## src/rtl/plru_state_ctrl.sv

```systemverilog
// plru_state_ctrl
//   Per-set tree-PLRU replacement state for the data cache. Each set keeps
//   NUM_WAYS-1 age bits arranged as a binary tree (node 0 = root, children of
//   node n are 2n+1 / 2n+2, bit 0 = LRU on the left). A hit touches the
//   accessed way; a refill asks for a victim, which is decoded from the tree
//   while the traversed path is inverted.
//
// Ports
//   clk_i, rst_i     clock, synchronous active-high reset
//   flush_i          pulse: re-initialise every set (ignored while sweeping)
//   init_done_o      state array initialised, requests accepted
//   touch_*_i        hit access: set and way to mark most-recently-used
//   victim_req_i     victim request for victim_set_i
//   victim_ready_o   request accepted this cycle (same as init_done_o)
//   victim_valid_o   one-cycle response pulse, one cycle after acceptance
//   victim_way_o     selected victim, held until the next response
module plru_state_ctrl #(
    parameter int unsigned NUM_WAYS = 4,
    parameter int unsigned NUM_SETS = 64
) (
    input  logic                        clk_i,
    input  logic                        rst_i,
    input  logic                        flush_i,
    output logic                        init_done_o,
    input  logic                        touch_valid_i,
    input  logic [$clog2(NUM_SETS)-1:0] touch_set_i,
    input  logic [$clog2(NUM_WAYS)-1:0] touch_way_i,
    input  logic                        victim_req_i,
    input  logic [$clog2(NUM_SETS)-1:0] victim_set_i,
    output logic                        victim_ready_o,
    output logic                        victim_valid_o,
    output logic [$clog2(NUM_WAYS)-1:0] victim_way_o
);

    localparam int unsigned AGE_WIDTH = NUM_WAYS - 1;
    localparam int unsigned WAY_WIDTH = $clog2(NUM_WAYS);
    localparam int unsigned SET_WIDTH = $clog2(NUM_SETS);

    typedef enum logic {
        INIT,
        READY
    } state_t;

    state_t               state_q, state_d;
    logic [SET_WIDTH-1:0] cnt_q, cnt_d;
    logic [AGE_WIDTH-1:0] age_q [NUM_SETS];

    logic                 touch_en;
    logic                 victim_en;
    logic [AGE_WIDTH-1:0] touch_bits;
    logic [AGE_WIDTH-1:0] victim_base;
    logic [AGE_WIDTH-1:0] victim_bits;
    logic [WAY_WIDTH-1:0] victim_way;

    // Walk root-to-leaf along the way bits (MSB first, 0 = left) and point
    // every visited node away from the touched way.
    function automatic logic [AGE_WIDTH-1:0] touch_encode(
        input logic [AGE_WIDTH-1:0] bits,
        input logic [WAY_WIDTH-1:0] way
    );
        logic [AGE_WIDTH-1:0] res;
        logic [AGE_WIDTH-1:0] mask;
        logic [WAY_WIDTH-1:0] w;
        logic                 dir;
        int unsigned          node;
        res  = bits;
        w    = way;
        node = 0;
        for (int unsigned l = 0; l < WAY_WIDTH; l++) begin
            dir  = w[WAY_WIDTH-1];
            mask = AGE_WIDTH'(1) << node;
            if (dir) res = res & ~mask;
            else     res = res | mask;
            node = 2 * node + 1 + 32'(dir);
            w    = w << 1;
        end
        return res;
    endfunction

    // Follow the node bits from the root; the leaf reached is the victim and
    // each visited node is flipped.
    function automatic logic [AGE_WIDTH-1:0] victim_decode(
        input  logic [AGE_WIDTH-1:0] bits,
        output logic [WAY_WIDTH-1:0] way
    );
        logic [AGE_WIDTH-1:0] res;
        logic [AGE_WIDTH-1:0] mask;
        logic                 dir;
        int unsigned          node;
        res  = bits;
        node = 0;
        for (int unsigned l = 0; l < WAY_WIDTH; l++) begin
            mask = AGE_WIDTH'(1) << node;
            dir  = |(res & mask);
            res  = res ^ mask;
            node = 2 * node + 1 + 32'(dir);
        end
        way = WAY_WIDTH'(node - AGE_WIDTH);
        return res;
    endfunction

    assign init_done_o    = (state_q == READY);
    assign victim_ready_o = (state_q == READY);

    always_comb begin
        state_d = state_q;
        cnt_d   = cnt_q;
        case (state_q)
            INIT: begin
                cnt_d = cnt_q + 1'b1;
                if (cnt_q == SET_WIDTH'(NUM_SETS - 1)) begin
                    state_d = READY;
                    cnt_d   = '0;
                end
            end
            READY: begin
                if (flush_i) begin
                    state_d = INIT;
                    cnt_d   = '0;
                end
            end
            default: begin
                state_d = INIT;
                cnt_d   = '0;
            end
        endcase
    end

    // A same-set touch is folded in before the victim decode so that one
    // write-back carries both updates.
    always_comb begin
        touch_en    = (state_q == READY) && !flush_i && touch_valid_i;
        victim_en   = (state_q == READY) && !flush_i && victim_req_i;
        touch_bits  = touch_encode(age_q[touch_set_i], touch_way_i);
        victim_base = (touch_en && (touch_set_i == victim_set_i)) ? touch_bits
                                                                  : age_q[victim_set_i];
        victim_way  = '0;
        victim_bits = victim_decode(victim_base, victim_way);
    end

    always_ff @(posedge clk_i) begin
        if (rst_i) begin
            state_q <= INIT;
            cnt_q   <= '0;
        end else begin
            state_q <= state_d;
            cnt_q   <= cnt_d;
        end
    end

    always_ff @(posedge clk_i) begin
        if (rst_i) begin
            victim_valid_o <= 1'b0;
            victim_way_o   <= '0;
        end else begin
            victim_valid_o <= victim_en;
            if (victim_en) victim_way_o <= victim_way;
        end
    end

    // Array has no reset; the INIT sweep defines its contents.
    always_ff @(posedge clk_i) begin
        if (!rst_i) begin
            if (state_q == INIT) begin
                age_q[cnt_q] <= '0;
            end else begin
                if (touch_en)  age_q[touch_set_i]  <= touch_bits;
                if (victim_en) age_q[victim_set_i] <= victim_bits;
            end
        end
    end

endmodule

```

## config.mk

```make
export PLATFORM = asap7
export DESIGN_NAME = plru_state_ctrl
export DESIGN_NICKNAME = d
export VERILOG_FILES = /design/src/rtl/plru_state_ctrl.sv
export SDC_FILE = /design/constraint.sdc
export NUM_CORES = 1
export LEC_CHECK = 0
export ABC_AREA = 0
export BUFFER_PORTS_ARGS = -buffer_cell BUFx2_ASAP7_75t_R
export CORE_ASPECT_RATIO = 0.7
export CORE_MARGIN = 1.5
export CORE_UTILIZATION = 47
export CORNER = BC
export DETAILED_ROUTE_END_ITERATION = 12
export SLEW_MARGIN = 20
export SYNTH_ARGS = -nofsm -noshare
export SYNTH_HDL_FRONTEND = slang
export SYNTH_SLANG_ARGS = --single-unit
export TNS_END_PERCENT = 5
```

## constraint.sdc

```tcl
# times in ps, capacitances in fF
create_clock -name clk_i -period 350 [get_ports clk_i]
set_input_delay 35 -clock clk_i [delete_from_list [all_inputs] [get_ports clk_i]]
set_output_delay 35 -clock clk_i [all_outputs]
set_load 1 [all_outputs]
```

==> impl_results.html <==
<table>
<tr><th>Metric</th><th>Value</th></tr>
<tr><th colspan="2">Routing</th></tr>
<tr><td>Starting DRC count in detailed routing</td><td>467</td></tr>
<tr><td>Residual DRC</td><td>0</td></tr>
<tr><td>Vias per cell</td><td>9.821</td></tr>
<tr><td>First-pass detailed-route iteration total</td><td>4</td></tr>
<tr><td>Total number of vias</td><td>17460</td></tr>
<tr><td>WL/cell</td><td>3.638 microns</td></tr>
<tr><td>M4 wire length</td><td>896 microns</td></tr>
<tr><td>Total routed wire length on the M2 layer</td><td>2581 microns</td></tr>
<tr><td>Final WL</td><td>6468 microns</td></tr>
<tr><td>Antenna Violating Nets Remaining</td><td>0</td></tr>
<tr><td>M3 wire len</td><td>2876 microns</td></tr>
<tr><th colspan="2">Worst setup path</th></tr>
<tr><td>Crit Reg-Reg Endpoint</td><td>age_q[40][1]</td></tr>
<tr><td>Register-to-Register Setup Slack</td><td>47 ps</td></tr>
<tr><td>Setup crit start</td><td>init_done_o</td></tr>
<tr><td>Family of cells with the greatest summed delay on the critical path</td><td>simple AND/OR/NAND/NOR gates</td></tr>
<tr><td>Startpoint Class</td><td>flop</td></tr>
<tr><td>Number of buffer and inverter instances along the worst setup path</td><td>3</td></tr>
<tr><td>Worst R2R Start</td><td>init_done_o</td></tr>
<tr><td>Critical path arrival</td><td>355 ps</td></tr>
<tr><td>Cells along the critical path</td><td>BUFx3 -&gt; NOR2x1 -&gt; NAND2x1 -&gt; OR2x2 -&gt; INVx1 -&gt; BUFx3 -&gt; AND3x1 -&gt; AOI21x1</td></tr>
<tr><td>Crit end category</td><td>flop</td></tr>
<tr><td>Path length in cells of the critical path</td><td>8</td></tr>
<tr><td>Delay of the slowest cell on the worst path</td><td>41 ps</td></tr>
<tr><td>Number of cells traversed by the worst register-to-register path</td><td>8</td></tr>
<tr><td>CP max FO</td><td>33</td></tr>
<tr><td>Cell with the largest stage delay on the worst path</td><td>DFFHQNx1_ASAP7_75t_R</td></tr>
<tr><td>Required time of the critical path</td><td>402 ps</td></tr>
<tr><td>Cell repeated most along the worst path</td><td>BUFx3_ASAP7_75t_R</td></tr>
<tr><td>Critical path type</td><td>reg -&gt; reg</td></tr>
<tr><th colspan="2">Job</th></tr>
<tr><td>Max-cap viol count</td><td>0</td></tr>
<tr><th colspan="2">Power</th></tr>
<tr><td>Total leakage power</td><td>0.1508 uW</td></tr>
<tr><td>Power per standard cell area</td><td>10590 nW/um^2</td></tr>
<tr><td>Highest ir drop seen on vdd</td><td>5023 uV</td></tr>
<tr><th colspan="2">Yosys</th></tr>
<tr><td>Number of standard cells after synthesis</td><td>1658</td></tr>
<tr><td>Synth unique cells</td><td>43</td></tr>
<tr><td>Sequential cell area fraction in the yosys report</td><td>28.25%</td></tr>
<tr><td>Synth area leaders</td><td>DFFHQNx1_ASAP7_75t_R (28%), OA211x2_ASAP7_75t_R (12%), AOI21x1_ASAP7_75t_R (11%), AO21x1_ASAP7_75t_R (9.1%), OA22x2_ASAP7_75t_R (5.0%)</td></tr>
<tr><td>Yosys top cell area share</td><td>28.25%</td></tr>
<tr><td>Async set-or-reset flop fraction in the synthesized netlist</td><td>0%</td></tr>
<tr><td>Post-synthesis sequential element count</td><td>202</td></tr>
<tr><td>Number of nets in the synthesized netlist</td><td>1677</td></tr>
<tr><td>Post-synth design cell area</td><td>208.5 sq um</td></tr>
<tr><td>Most frequent cell after synthesis</td><td>OA211x2_ASAP7_75t_R</td></tr>
<tr><td>Most frequently used flop master after synthesis</td><td>DFFHQNx1_ASAP7_75t_R</td></tr>
<tr><td>Cell types with the highest counts after synthesis</td><td>OA211x2_ASAP7_75t_R (221), AO21x1_ASAP7_75t_R (218), DFFHQNx1_ASAP7_75t_R (202)</td></tr>
<tr><td>Synth warnings</td><td>1</td></tr>
<tr><td>Synth Area per Inst</td><td>0.1258 sq um</td></tr>
<tr><td>Library cell occupying the most area in the post-synthesis netlist</td><td>DFFHQNx1_ASAP7_75t_R</td></tr>
<tr><th colspan="2">Timing</th></tr>
<tr><td>Count of pins over their slew limit</td><td>0</td></tr>
<tr><td>Worst rel slew slack</td><td>67.05%</td></tr>
<tr><td>Shortest period the worst path allows</td><td>302.5 ps</td></tr>
<tr><td>Final Hold Fails</td><td>0</td></tr>
<tr><td>Unrepaired setup endpoints after global routing</td><td>no</td></tr>
<tr><td>Final total negative setup slack</td><td>0 ps</td></tr>
<tr><td>Final-report setup violation count</td><td>0</td></tr>
<tr><td>Period utilisation layout</td><td>86.44%</td></tr>
<tr><td>Highest clock rate</td><td>3.306 GHz</td></tr>
<tr><td>Worst Clk Skew</td><td>8.069 ps</td></tr>
<tr><td>Tightest Pin Transition</td><td>105.4 ps</td></tr>
<tr><th colspan="2">Floorplanning</th></tr>
<tr><td>Die height</td><td>20.62 microns</td></tr>
<tr><td>Starting utilization of the core area</td><td>48.05%</td></tr>
<tr><td># rows</td><td>64</td></tr>
<tr><td>Count of boundary I/O pins</td><td>24</td></tr>
<tr><td>Area of the placeable core</td><td>433.9 sq um</td></tr>
<tr><td>Die area</td><td>581.0 sq um</td></tr>
<tr><td>Die W</td><td>28.17 microns</td></tr>
<tr><th colspan="2">Clocking</th></tr>
<tr><td>Buffer depth of the longest clock path</td><td>3</td></tr>
<tr><td>CTS tree</td><td>built</td></tr>
<tr><td>Clock tree root buffer cell</td><td>BUFx8_ASAP7_75t_R</td></tr>
<tr><td>Hold-fix buffers, CTS</td><td>3</td></tr>
<tr><td>CTS sink count</td><td>202</td></tr>
<tr><td>CTS HTree Levels</td><td>1</td></tr>
<tr><td>Clock-pin slew on the worst setup and hold paths</td><td>17 ps</td></tr>
<tr><td>TritonCTS buffer count</td><td>13</td></tr>
<tr><td>Clock insertion delay at the later pin of the skew report</td><td>66 ps</td></tr>
<tr><td>Gates resized, CTS repair</td><td>0</td></tr>
<tr><td>Post-CTS Repair Setup Buffers</td><td>0</td></tr>
<tr><th colspan="2">Final layout</th></tr>
<tr><td>Final Non-Filler Cells</td><td>1778</td></tr>
<tr><td>Share of final-layout standard cells stronger than drive strength 1</td><td>35.44%</td></tr>
<tr><td>Layout net count</td><td>1631</td></tr>
<tr><td>Filler instances</td><td>2167</td></tr>
<tr><td>Total inserted antenna cells</td><td>0</td></tr>
<tr><td>Area growth from synthesis to layout</td><td>2.063%</td></tr>
<tr><th colspan="2">Hold path</th></tr>
<tr><td>Min-Delay Path Depth</td><td>4</td></tr>
<tr><td>Type of the worst min-delay path</td><td>in -&gt; reg</td></tr>
<tr><td>Hold path startpoint</td><td>rst_i</td></tr>
<tr><td>Hold endpoint</td><td>victim_way_o[1]</td></tr>
<tr><th colspan="2">Placed design</th></tr>
<tr><td>Routability-driven placement congestion ratio</td><td>0.6311</td></tr>
<tr><td>Estimated wirelength of the detail-placed design</td><td>4401 microns</td></tr>
<tr><td># placed instances</td><td>1755</td></tr>
<tr><td>Port Buffers</td><td>23</td></tr>
<tr><th colspan="2">GRT</th></tr>
<tr><td>Maximum number of pins on one net before global-route repair</td><td>48</td></tr>
<tr><td>Vias in the first global route</td><td>14250</td></tr>
<tr><td>First-pass GRT wire length</td><td>9203 microns</td></tr>
<tr><td>Overflow left after global routing</td><td>0</td></tr>
<tr><td>Total global-route track usage</td><td>12.79%</td></tr>
<tr><th colspan="2">Run status</th></tr>
<tr><td>Result of the run</td><td>finished clean</td></tr>
</table>
-- cells in the final DEF, fill, tap and decap left out, types with 53 or more instances in the layout --
cell type,instances
OR3x1_ASAP7_75t_R,67
OA22x2_ASAP7_75t_R,71
AND3x1_ASAP7_75t_R,68
AND2x2_ASAP7_75t_R,61
AO21x1_ASAP7_75t_R,218
BUFx3_ASAP7_75t_R,53
INVx1_ASAP7_75t_R,62
OA211x2_ASAP7_75t_R,221
AOI21x1_ASAP7_75t_R,200
NAND2x1_ASAP7_75t_R,104
DFFHQNx1_ASAP7_75t_R,202
-- how the worst max path moves through the flow --
| stage | slack, ps | endpoint |
|---|---|---|
| global placement | 13 | age_q[48][1] |
| finish | 47 | age_q[40][1] |
| global route | 39 | age_q[46][1] |
| detailed placement | 16 | age_q[54][1] |
| floorplan | 74 | age_q[48][1] |
| CTS | 62 | age_q[30][0] |
-- registers in the layout, summed over array words and instances (netlist names) --
signal          count
age_q             192
cnt_q               6
init_done_o         1
victim_valid_o      1
victim_way_o        2
-- stage by stage --
step | util (%) | power, uW | hold slack, ps | cell area [sq um] | worst slack, ps
finish | 49.05 | 2253 | 8.504 | 212.8 | 47.48
global route | 49.05 | 2291 | 5.942 | 212.8 | 39.16
CTS | 49.05 | 2246 | 5.657 | 212.8 | 61.74
detailed placement | 47.77 | 1535 | 41.17 | 207.3 | 16.30
global placement | 47.77 | 1536 | 40.56 | 207.3 | 12.91
floorplan | - | 1537 | 39.06 | 208.5 | 74.28
-- area by class of cell --
cell class | instances | area (sq um) | share of cell area [%]
clock buffer | 17 | 4.797 | 2.254
clock inverter | 3 | 0.5395 | 0.2535
inverter | 65 | 2.901 | 1.363
multi-input combinational | 1224 | 130.2 | 61.19
sequential | 202 | 58.90 | 27.68
tap | 161 | 4.695 | 2.206
timing repair buffer | 106 | 10.76 | 5.056
-- worst min-delay path, stage by stage --
cell and delay, ps:
BUFx2_ASAP7_75t_R 10, BUFx2_ASAP7_75t_R 13, BUFx3_ASAP7_75t_R 18, AOI211x1_ASAP7_75t_R 9
-- per-layer routing --
metal	up-vias	GRT usage, %	part of all wire [%]
M3	1523	23.30	44
M1	6046	-	-
M4	108	3.883	14
M5	0	1.561	1.8
M6	0	0	0
M7	-	0	0
M2	9785	33.61	40
-- report_power, final --
group | total, uW | switching (uW) | internal [uW]
clock network | 740 | 345 | 395
registers | 965 | 34.7 | 930
logic | 548 | 330 | 218
total | 2250 | 710 | 1540
-- cells by family after synthesis --
| family | after synthesis | synth area share [%] |
|---|---|---|
| AOI/OAI and AO/OA | 813 | 44.31 |
| and+or+nand+nor | 399 | 17.20 |
| buffers and inverters | 232 | 9.300 |
| DFF | 202 | 28.25 |
| xor gates and xnor gates | 12 | 0.9370 |
Note: power is estimated with default switching activity, not from simulation.
